**config.mk**
```make
export PLATFORM = asap7
export DESIGN_NAME = pm_loader
export DESIGN_NICKNAME = d
export VERILOG_FILES = /design/src/rtl/pm_loader.sv
export SDC_FILE = /design/constraint.sdc
export NUM_CORES = 1
export LEC_CHECK = 0
export BUFFER_PORTS_ARGS = -buffer_cell BUFx2_ASAP7_75t_R
export CAP_MARGIN = 20
export CORE_MARGIN = 1.5
export CORE_UTILIZATION = 47
export CORNER = BC
export CTS_BUF_LIST = BUFx8_ASAP7_75t_R
export CTS_CLUSTER_DIAMETER = 5
export DETAILED_ROUTE_END_ITERATION = 16
export HOLD_SLACK_MARGIN = 3.0
export PLACE_DENSITY = 0.71
export SETUP_SLACK_MARGIN = 30.0
export SYNTH_ARGS = -nofsm -noshare
export SYNTH_HDL_FRONTEND = slang
export SYNTH_SLANG_ARGS = --single-unit
```
**constraint.sdc**
```tcl
# times in ps, capacitances in fF
create_clock -name clk -period 290 [get_ports clk]
set_clock_uncertainty 15 [all_clocks]
set_input_delay 14.5 -clock clk [delete_from_list [all_inputs] [get_ports clk]]
set_output_delay 14.5 -clock clk [all_outputs]
set_load 0.5 [all_outputs]
```
**src/rtl/pm_loader.sv**
```systemverilog
// pm_loader: framed byte-stream loader for program memory; holds the core until a good checksum arrives
module pm_loader #(
    parameter int ADDR_W = 5,
    parameter int INS_W  = 13,
    parameter int DEPTH  = 32
) (
    input  logic              clk,
    input  logic              Reset,
    input  logic              Start,
    input  logic [7:0]        RxData,
    input  logic              RxValid,
    output logic              RxReady,
    output logic              PM_WE,
    output logic [ADDR_W-1:0] PM_WAddr,
    output logic [INS_W-1:0]  PM_WData,
    output logic              CpuHold,
    output logic              Done,
    output logic              Error,
    output logic [ADDR_W:0]   WordCount
);
    localparam logic [2:0] S_IDLE = 3'd0, S_LEN = 3'd1, S_HI = 3'd2, S_LO = 3'd3,
                           S_WR = 3'd4, S_CSUM = 3'd5, S_DONE = 3'd6, S_ERR = 3'd7;
    localparam logic [8:0] DEPTH_B = 9'(DEPTH);

    logic [2:0]        state_q, state_d;
    logic [ADDR_W:0]   len_q, len_d, wcnt_q, wcnt_d, idx_n;
    logic [ADDR_W-1:0] idx_q, idx_d;
    logic [7:0]        sum_q, sum_d, sum_n, lo_q, lo_d;
    logic [INS_W-9:0]  hi_q, hi_d;
    logic              acc;

    assign RxReady   = state_q inside {S_LEN, S_HI, S_LO, S_CSUM};
    assign acc       = RxValid & RxReady;
    assign sum_n     = sum_q + RxData;
    assign idx_n     = {1'b0, idx_q} + (ADDR_W+1)'(1);
    assign PM_WE     = state_q == S_WR;
    assign PM_WAddr  = idx_q;
    assign PM_WData  = {hi_q, lo_q};
    assign CpuHold   = state_q != S_IDLE && state_q != S_DONE;
    assign Done      = state_q == S_DONE;
    assign Error     = state_q == S_ERR;
    assign WordCount = wcnt_q;

    // frame parser: validate LEN/HI, accumulate checksum, write one word per pair
    always_comb begin
        state_d = state_q;
        len_d   = len_q;
        wcnt_d  = wcnt_q;
        idx_d   = idx_q;
        sum_d   = sum_q;
        hi_d    = hi_q;
        lo_d    = lo_q;
        case (state_q)
            S_IDLE, S_DONE, S_ERR: if (Start) begin
                state_d = S_LEN;
                len_d   = '0;
                wcnt_d  = '0;
                idx_d   = '0;
                sum_d   = '0;
            end
            S_LEN: if (acc) begin
                if (RxData == 8'd0 || {1'b0, RxData} > DEPTH_B) state_d = S_ERR;
                else begin
                    len_d   = RxData[ADDR_W:0];
                    sum_d   = sum_n;
                    state_d = S_HI;
                end
            end
            S_HI: if (acc) begin
                if (RxData[7:5] != 3'd0) state_d = S_ERR;
                else begin
                    hi_d    = RxData[INS_W-9:0];
                    sum_d   = sum_n;
                    state_d = S_LO;
                end
            end
            S_LO: if (acc) begin
                lo_d    = RxData;
                sum_d   = sum_n;
                state_d = S_WR;
            end
            S_WR: begin
                wcnt_d = wcnt_q + (ADDR_W+1)'(1);
                if (idx_n == len_q) state_d = S_CSUM;
                else begin
                    idx_d   = idx_n[ADDR_W-1:0];
                    state_d = S_HI;
                end
            end
            S_CSUM: if (acc) state_d = sum_n == 8'd0 ? S_DONE : S_ERR;
        endcase
    end

    // state registers with synchronous reset
    always_ff @(posedge clk) begin
        if (Reset) begin
            state_q <= S_IDLE;
            len_q   <= '0;
            wcnt_q  <= '0;
            idx_q   <= '0;
            sum_q   <= '0;
            hi_q    <= '0;
            lo_q    <= '0;
        end else begin
            state_q <= state_d;
            len_q   <= len_d;
            wcnt_q  <= wcnt_d;
            idx_q   <= idx_d;
            sum_q   <= sum_d;
            hi_q    <= hi_d;
            lo_q    <= lo_d;
        end
    end
endmodule

```
# --- Yosys cells after proc, flatten, opt, wreduce, memory -nomap -nowiden ---
# Index checks and enable logic that the tools add are counted.
totals:
  in_bits: 12
  output_inout_bits: 29
  word_cells: 74
  register_bits: 41
classes:
  n_reduce_logical: 19
  n_addsub: 3
  eq_ne: 17
  magnitude_cmp: 1
  mux: 25
  bitwise_logic: 2
ops:
  columns: ["operator", "n"]
  rows:
  - ["$mux W8", 6]
  - ["$pmux W8 S4", 1]
  - ["$mux W3", 8]
  - ["$pmux W6 S2", 2]
  - ["$mux W6", 3]
  - ["$pmux W3 S6", 1]
  - ["$logic_not A8 Y1", 2]
  - ["$ne A2 B2 Y1 const B", 8]
  - ["$eq A3 B3 Y1 const B", 4]
  - ["$mux W5", 2]
  - ["$pmux W5 S2", 1]
  - ["$add A8 B8 Y8", 1]
  - ["$gt A8 B6 Y1 const B", 1]
  - ["$reduce_bool A4 Y1", 2]
  - ["$reduce_and A7 Y1", 1]
  - ["$add A5 B1 Y6 const B", 1]
  - ["$add A6 B1 Y6 const B", 1]
  - ["$eq A3 B2 Y1 const B", 2]
  - ["$eq A6 B6 Y1", 1]
  - ["$reduce_and A3 Y1", 2]
  - ["$reduce_bool A3 Y1", 2]
  - ["$reduce_and A5 Y1", 1]
  - ["$reduce_and A2 Y1", 2]
  - ["$reduce_and A4 Y1", 1]
  - ["other kinds (10)", 11]

# --- Depth between registers and ports, before layout ---
# Gate-level depths: netlist of run 1.
logic_depth:
  word_depth: 5
  depth_mapped: 10
  mapped_depth_nobuf: 10

# --- Least setup slack after synthesis of run 1 ---
# No wires, ideal clock.
synth_path:
  path_kind: "register to register"
  startpoint: "register sum_q[0]"
  endpoint: "register sum_q[6]"
  setup_time_ps: 15.0
  stages_incl_launch_ff: 11
  path_slack_ps: 59.4
  arrival_time_ps: 200.5
  cell_sequence: "DFFHQNx1 > INVx1 > AND2x2 > FAx1 > INVx1 > MAJx2 > AO221x1 > NAND2x1 > XNOR2x2 > AO21x1 > AND2x2"
synth_between:
  elab_chain_len: 4
synth_rtl:
  columns: ["item", "line", "text"]
  rows:
  - ["from (decl)", "28", "logic [7:0] sum_q, sum_d, sum_n, lo_q, lo_d;"]
  - ["from (signal assigned)", "109", "sum_q <= sum_d;"]
  - ["$add A8 B8 Y8 (*)", "34", "assign sum_n = sum_q + RxData;"]
  - ["$mux W8 (on tied branches)", "70, 62", null]
  - ["$mux W8 (on tied branches)", "69, 61", null]
  - ["$pmux W8 S4 (*)", "53", "case (state_q)"]
# Mark *: on every way between the ends. The rest lies on a longest branch, timed or not. The select of a mux whose other input is x is not followed.
# A chain may end at the register's enable or synchronous reset.

# --- Worst setup path after layout of run 1 ---
# Same ends and word-level chain as after synthesis.

==> metrics, run 1 <==
status finished, final reports clean; Die Width around 12 um; top cell type's share of synthesized area 0.297; Final Util 0.558; Overflow after GRT 0; CTS sink cnt between 40 and 50; Synth top cells by count DFFHQNx1, INVx1, NAND2x1; Synth async-reset ratio 0; setup TNS 0 ps; GR Util M2 0.131; crit path launch sum_q[0]$_SDFFE_PP0P_; Peak VDD IR about 6 mV; Synth Net Count ~340; slowest CP cell DFFHQNx1; Pleak 30.1 nW; Max clock buf depth 2; area leader, netlist DFFHQNx1; post-route ant nets 0; CP Capture Type flip-flop; Fill cells between 400 and 500; Sequential Area 12.0 um^2; fin nets approximately 400; Area growth, synth to finish 14.1%; pin count of the biggest net entering global routing 27; I/O pins 41; RSZ-0062 raised after global routing false; worst-margin pin slew approximately 130 ps; core footprint 82.3 um^2; CTS-repair resized insts 0; final hold violations 0; M3 usage 0.137; Starting DRT DRC Count 90; GRT Overall Usage 0.0626; Initial Utilization 0.489; Slew Limit Fails 0; Ys Warns 1; CP endpoint sum_q[6]$_SDFFE_PP0P_; H-tree Lvls 2; Post-CTS Hold Fix Bufs 13; HP Start RxData[3]; Power Dens Cells 21600 nW/um^2; Detailed Route WL 757 um; Synth area leaders DFFHQNx1, XNOR2x2, NAND2x1; Mapped Cells 330; Max Cap Viol 0; CP Depth 10; Max Fanout on Critical Path 3; multi-input logic area between 20 and 25 um^2; DP HPWL about 570 um; Pre-antenna DRT Iters 4; r2r startpoint sum_q[0]$_SDFFE_PP0P_; critical path launch point type flip-flop; Hold Crit Class in -> reg; #FFs+latches synth about 40; M4 global-route usage 0.0197; capturing point of the worst reg2reg path sum_q[6]$_SDFFE_PP0P_; drt drc 0; crit path time final around 240 ps; Max-slew headroom 0.601; GR peak layer M3; count of cell types in the netlist 38; vias per cell 6.59; max frequency between 4 and 5 GHz; Die Span Y ~12 um; CP cell instances INVx1, AND2x2, FAx1, INVx1, MAJx2, AO221x1, NAND2x1, XNOR2x2, AO21x1, AND2x2; vias after detailed routing between 2000 and 3000; first-pass GRT wire length between 1000 and 1500 um; CTS Root Cell BUFx8; die area 150 um^2; worst reg2reg path depth 10; Reg clk slew, reported paths ~15 ps; final period utilization 0.819; post-synthesis average cell area about 0.12 um^2; CTS tree done; share of cells above drive strength 1 0.440; max incr delay on CP approximately 43 ps; final setup vio count 0; Post-CTS Setup Repair Bufs 0; flop2flop setup slack ~52 ps; Crit path buffers/inverters 2; CP Class reg -> reg; placer congestion estimate roughly 0.54; Row Count 33; Clk Latency, worst-skew pair 37 ps; total clock buffers created by CTS 5; crit-path leading delay family flip-flops; routed len/inst around 1.7 um; Diodes inserted 0; Data arrival, critical path 255 ps; Synth Flop Type DFFHQNx1; sequential fraction of the synthesis area 0.297; I/O Buffers 40; Mapped Area approximately 40 um^2; vias in the first global route about 2800; Crit path required time around 310 ps
-- flip-flops by register name, indices dropped and copies added, names as in the netlist --
signal / flops
state_q: 3
lo_q: 8
len_q: 6
hi_q: 5
PM_WAddr: 5
WordCount: 6
sum_q: 8
-- worst register-to-register path, stage by stage (launching register included) --
cell      delay (ps)
DFFHQNx1          43
INVx1             12
AND2x2            19
FAx1              21
INVx1             11
MAJx2             23
AO221x1           22
NAND2x1           11
XNOR2x2           27
AO21x1            15
AND2x2            13
-- final cells by class --
class / count / share of cell area
Inverter: 44 / 0.0429
Timing Repair Buffer: 59 / 0.0956
Tap cell: 66 / 0.0419
Multi-Input combinational cell: 225 / 0.533
Clock inverter: 2 / 0.00349
Clock buffer: 6 / 0.0229
Sequential cell: 41 / 0.260
-- routing by layer --
layer	vias to the layer above	routed length, um
M1	1190	-
M2	1567	286
M3	133	394
M4	29	57
M5	0	18
M6	0	0
M7	-	0
-- cells by family after synthesis --
kind of cell | count (synthesis) | share of synthesized area
buf+inv | 64 | 0.0950
flops | 41 | 0.297
compound gates | 88 | 0.249
fa+ha+maj | 5 | 0.0181
simple gates | 108 | 0.245
xor+xnor | 24 | 0.0960
-- worst min-delay path by stage --
stage               slack (ps)  cells after the start                         to
finish                       4                      3       hi_q[3]$_SDFFE_PP0P_
detailed placement          21                      2  WordCount[4]$_SDFFE_PP0P_
global route                 4                      3       hi_q[3]$_SDFFE_PP0P_
CTS                          4                      3       hi_q[3]$_SDFFE_PP0P_
floorplan                   11                      1       hi_q[1]$_SDFFE_PP0P_
global placement            21                      2  WordCount[4]$_SDFFE_PP0P_
-- cell usage in the layout, fill, tap and decap left out, types with 3 or more instances in the layout --
cell,synthesis,final
AND2x2,20,20
AND3x1,14,14
AND4x1,3,3
AO21x1,21,21
AO221x1,3,3
AOI21x1,11,11
BUFx2,11,53
BUFx3,3,6
BUFx8,0,6
DFFHQNx1,41,41
INVx1,41,41
INVx2,3,3
MAJx2,4,4
NAND2x1,25,25
NOR2x1,18,18
OA211x2,17,17
OA21x2,17,17
OAI21x1,6,6
OAI22x1,6,6
OR2x2,8,8
OR3x1,11,11
OR4x1,3,3
XNOR2x2,20,20
XOR2x2,3,3
-- power by group --
| part | total [W] | switching, W | internal (W) |
|---|---|---|---|
| Sequential | 0.000308 | 0.0000383 | 0.000269 |
| Clock | 0.000176 | 0.0000784 | 0.0000975 |
| Combinational | 0.000510 | 0.000261 | 0.000249 |
| Total | 0.000994 | 0.000378 | 0.000615 |
-- per-stage QoR --
| step | hold slack [ps] | worst slack [ps] | total power, W | std cells | area (um^2) |
|---|---|---|---|---|---|
| final | 3.85 | 52.4 | 0.000994 | 443 | 45.9 |
| after global routing | 4.31 | 46.1 | 0.00103 | 443 | 45.9 |
| after CTS | 3.98 | 53.4 | 0.000997 | 443 | 45.9 |
| after detailed placement | 20.9 | 48.5 | 0.000821 | 422 | 43.7 |
| after global placement | 21.0 | 51.9 | 0.000818 | 422 | 43.7 |
| after floorplan | 10.6 | 59.4 | 0.000771 | 330 | 40.2 |
No activity file was read; power rests on OpenSTA's default activity.
==> run 2, diff against run 1 <==
Clock period 290 ps to 220 ps, I/O delays scaled along.
==> run 2 against run 1 <==
- the flow now finishes with violations (setup timing)
- flip-flop and latch count unchanged
- power up 61%
- maximum frequency up 5.5%
- clock power up 34%
- sequential power up 27%
- cell area up 17%
- hold slack better by 0.51 ps
- critical path depth unchanged
- critical path type unchanged
- highest routed layer unchanged
==> metrics, run 2 (synthesized netlist as in run 1, its figures left out) <==
Data arrival, critical path about 240 ps; worst-margin pin slew 57.2 ps; RSZ-0062 raised after global routing true; final hold violations 0; capturing point of the worst reg2reg path sum_q[6]$_SDFFE_PP0P_; Crit path required time about 240 ps; vias after detailed routing about 3300; Max Fanout on Critical Path 3; I/O pins a little over 40; M2 Routed Length roughly 350 um; area post-placement approximately 48 um^2; DP HPWL just over 600 um; drt drc 0; CTS Root Cell BUFx8; Max Cap Viol 0; CP Class reg -> reg; Final Cell Area about 54 um^2; Fill cells 432; HP Start RxData[0]; worst reg2reg path depth 10; die area approximately 150 um^2; hold depth 4; Diodes inserted 0; CP Capture Type flip-flop; share of cells above drive strength 1 0.555; max incr delay on CP around 40 ps; total clock buffers created by CTS 5; fin worst setup slack -5.08 ps; CTS sink cnt between 40 and 50; Hold Crit Endpoint len_q[0]$_SDFFE_PP0P_; multi-input logic area 25.6 um^2; Reg clk slew, reported paths about 14 ps; Pleak 39.8 nW; Power Dens Cells 29800 nW/um^2; Pre-antenna DRT Iters 2; Initial Utilization 0.489; Area growth, synth to finish 33.3%; max frequency 4.44 GHz; GRT Overall Usage 0.0680; Max clock buf depth 2; routed len/inst between 1.5 and 2 um; core footprint around 80 um^2; M3 wire len around 420 um; M4 WL 66 um; vias per cell 6.53; Sequential Area roughly 12 um^2; CTS tree done; Peak VDD IR slightly above 9 mV; Row Count 33; Slew Limit Fails 0; slowest CP cell DFFHQNx1; largest registers lo_q: 8 flops, sum_q: 8 flops; crit path time final about 230 ps; pin count of the biggest net entering global routing 17; I/O Buffers 40; commonest non-fill, non-tap cell in the layout BUFx3; most frequent cells in the layout BUFx3, BUFx2, DFFHQNx1, INVx1, AO21x1; failing checks setup timing; Max-slew headroom 0.821; Starting DRT DRC Count between 60 and 70; critical path launch point type flip-flop; Detailed Route WL around 870 um; final period utilization 1.02; H-tree Lvls 2; Die Width 12.3 um; status complete, but fails checks; vias in the first global route slightly above 3000; Overflow after GRT 0; final setup vio count 2; pre-CTS setup slack -13.2 ps; placer congestion estimate ~0.53; fin nets 452; Die Span Y 12.3 um; post-route ant nets 0; CP cell instances INVx1, AND2x2, FAx1, INVx1, MAJx2, AO221x1, NAND2x1, XNOR2x2, AO21x1, AND2x2; flop2flop setup slack -5 ps; Clk Latency, worst-skew pair roughly 37 ps; first-pass GRT wire length 1380 um; r2r startpoint sum_q[0]$_SDFFE_PP0P_; Hold Crit Class in -> reg
-- run 2: worst max-delay path by stage --
| stage | start | end | slack (ps) | cells past startpoint |
|---|---|---|---|---|
| floorplan | sum_q[0]$_SDFFE_PP0P_ | sum_q[6]$_SDFFE_PP0P_ | -10 | 10 |
| finish | sum_q[0]$_SDFFE_PP0P_ | sum_q[6]$_SDFFE_PP0P_ | -5 | 10 |
| detailed placement | sum_q[0]$_SDFFE_PP0P_ | sum_q[6]$_SDFFE_PP0P_ | -13 | 10 |
| global placement | sum_q[0]$_SDFFE_PP0P_ | sum_q[6]$_SDFFE_PP0P_ | -10 | 10 |
| CTS | sum_q[0]$_SDFFE_PP0P_ | sum_q[6]$_SDFFE_PP0P_ | -7 | 10 |
| global route | sum_q[0]$_SDFFE_PP0P_ | sum_q[6]$_SDFFE_PP0P_ | -10 | 10 |
-- run 2: layout make-up --
type,instances,share of cell area
multi-input combinational,227,0.477
timing repair buffer,120,0.201
sequential,41,0.223
clock buffer,6,0.0196
clock inverter,2,0.00299
inverter,44,0.0402
tap,66,0.0359
-- run 2: per-layer routing --
metal	part of all wire	vias to the layer above	track usage
M6	0	0	0
M3	0.49	161	0.139
M1	-	1321	-
M5	0.036	0	0.0186
M2	0.40	1783	0.154
M4	0.076	37	0.0173
M7	0	-	0
-- run 2: timing repair --
item,in CTS,in global routing
endpoints found under the hold margin,29,0
cloned,1,2
endpoints found under the setup margin,38,39
pin swaps,29,32
setup buffers,12,6
gates resized for setup,20,21
hold buffers,14,0
-- run 2: worst max-delay path: cells and delay by family, from the launching register on --
kind	cells	cell delay, ps
AOI/OAI and AO/OA	2	36
DFF	1	40
xor gates and xnor gates	1	27
buffers and inverters	2	20
adders and majority gates	2	43
and+or+nand+nor	3	40
-- run 2: where the power goes --
group | leakage [nW] | switching, W | internal, W
combinational | 32.0 | 0.000439 | 0.000534
sequential | 6.78 | 0.0000350 | 0.000356
clock | 1.03 | 0.000107 | 0.000129
-- run 2: through the flow --
stage	total power [W]	utilization	setup TNS (ps)	hold WS [ps]	cells
after floorplan	0.00105	-	-22.8	7.08	330
after global placement	0.00121	0.585	-20.8	22.0	463
after detailed placement	0.00122	0.585	-48.0	22.0	463
after CTS	0.00154	0.634	-11.8	3.66	498
after global routing	0.00165	0.652	-33.2	4.70	506
final	0.00160	0.652	-7.56	4.37	506
==> run 3, diff against run 2 <==
Clock period 220 ps to 270 ps, I/O delays scaled along.
==> run 3 against run 2 <==
- the run now ends clean
- worst setup slack improved by 41 ps
- wire length shrank 10%
- hold slack got worse by 0.11 ps
- critical endpoint unchanged
- highest routed layer unchanged
- final cell count is 12% lower
- combinational power down 42%
- clock power shrank 28%
- largest cell class unchanged
==> metrics, run 3 (synthesized netlist as in run 1, its figures left out) <==
status finished, final reports clean; post-route ant nets 0; CTS-repair resized insts 0; Reg clk slew, reported paths 14 ps; Hold Crit Class in -> reg; setup TNS 0 ps; max frequency between 4 and 5 GHz; CP Class reg -> reg; routed len/inst 1.74 um; M4 WL 59 um; I/O pins 41; Max Cap Viol 0; placer congestion estimate roughly 0.52; core footprint between 80 and 90 um^2; pin count of the biggest net entering global routing 22; Row Count 33; final setup vio count 0; fin worst setup slack approximately 36 ps; final period utilization 0.868; M2 Routed Length 290 um; H-tree Lvls 2; crit path time final about 230 ps; CTS sink cnt 41; CTS Root Cell BUFx8; Peak VDD IR between 5 and 6 mV; fin nets around 390; Pre-antenna DRT Iters 2; DP HPWL 576 um; Initial Utilization 0.489; CTS tree done; commonest non-fill, non-tap cell in the layout BUFx2; vias after detailed routing approximately 3000; CP Capture Type flip-flop; pre-CTS setup slack about 32 ps; Data arrival, critical path roughly 250 ps; total clock buffers created by CTS 5; worst reg2reg path depth 10; Die Span Y between 10 and 15 um; vias per cell 6.66; share of cells above drive strength 1 0.446; M3 wire len roughly 400 um; hold depth 3; GRT Overall Usage 0.0645; Max-slew headroom 0.698; Pleak 30.5 nW; drt drc 0; Clk Latency, worst-skew pair 37 ps; Diodes inserted 0; Starting DRT DRC Count 67; Overflow after GRT 0; vias in the first global route 2824; worst-margin pin slew 96.5 ps; Max Fanout on Critical Path 3; largest registers lo_q: 8 flops, sum_q: 8 flops; Crit path required time between 200 and 300 ps; I/O Buffers 40; final hold violations 0; Detailed Route WL about 780 um; first-pass GRT wire length 1290 um; Power Dens Cells around 23000 nW/um^2; die area ~150 um^2; Area growth, synth to finish 14.6%; Die Width between 10 and 15 um; most frequent cells in the layout BUFx2, DFFHQNx1, INVx1, NAND2x1, AO21x1; Slew Limit Fails 0; Max clock buf depth 2; RSZ-0062 raised after global routing false; critical path launch point type flip-flop
-- run 3: changes by cell type in the layout (fill, tap and decap cells not counted), sizes merged --
| cell | previous run | this run |
|---|---|---|
| BUF | 126 | 69 |
| OR3 | 12 | 11 |
| AND3 | 17 | 16 |
-- run 3: critical path: stages, from the launching register on --
cell      delay, ps
DFFHQNx1         42
INVx1            12
AND2x2           19
FAx1             20
INVx1            11
MAJx2            22
AO221x1          22
NAND2x1          11
XNOR2x2          27
AO21x1           15
AND2x2           13
-- run 3: repair_timing --
item                                    4_1_cts  5_1_grt
endpoints found under the setup margin        0        1
setup buffers                                 0        2
hold buffers                                 14        0
hold endpoints to repair                     29        0
-- run 3: routing by layer --
layer	vias up	share of wire	GRT usage
M7	-	0	0
M6	0	0	0
M5	0	0.037	0.0189
M4	36	0.076	0.0186
M3	142	0.51	0.135
M2	1599	0.37	0.139
M1	1200	-	-
-- run 3: where the power goes --
part / internal (W) / switching (W) / total, W
combinational: 0.000277 / 0.000289 / 0.000566
clock: 0.0000872 / 0.0000825 / 0.000170
sequential: 0.000289 / 0.0000372 / 0.000327
-- run 3: metrics by stage --
stage	util	total power, W	hold slack (ps)	cell area (um^2)	cells
final	0.561	0.00106	4.26	46.1	447
after global routing	0.561	0.00110	4.12	46.1	447
after CTS	0.558	0.00106	4.97	45.9	445
after detailed placement	0.534	0.000891	20.1	43.9	424
after global placement	0.534	0.000889	20.3	43.9	424
after floorplan	-	0.000828	9.58	40.2	330
-- run 3: cell type report --
class                      count  area, um^2
clock buffer                   5       0.875
clock inverter                 2       0.131
fill                         472        36.2
inverter                      44        1.97
multi-input combinational    225        24.5
sequential                    41        12.0
tap                           66        1.92
timing repair buffer          64        4.81
-- run 3: final timing paths --
kind | from | endpoint | slack (ps)
max | sum_q[0]$_SDFFE_PP0P_ | sum_q[6]$_SDFFE_PP0P_ | 36
max reg2reg | sum_q[0]$_SDFFE_PP0P_ | sum_q[6]$_SDFFE_PP0P_ | 36
min reg2reg | WordCount[5]$_SDFFE_PP0P_ | WordCount[5]$_SDFFE_PP0P_ | 31
min | RxData[1] | hi_q[1]$_SDFFE_PP0P_ | 4
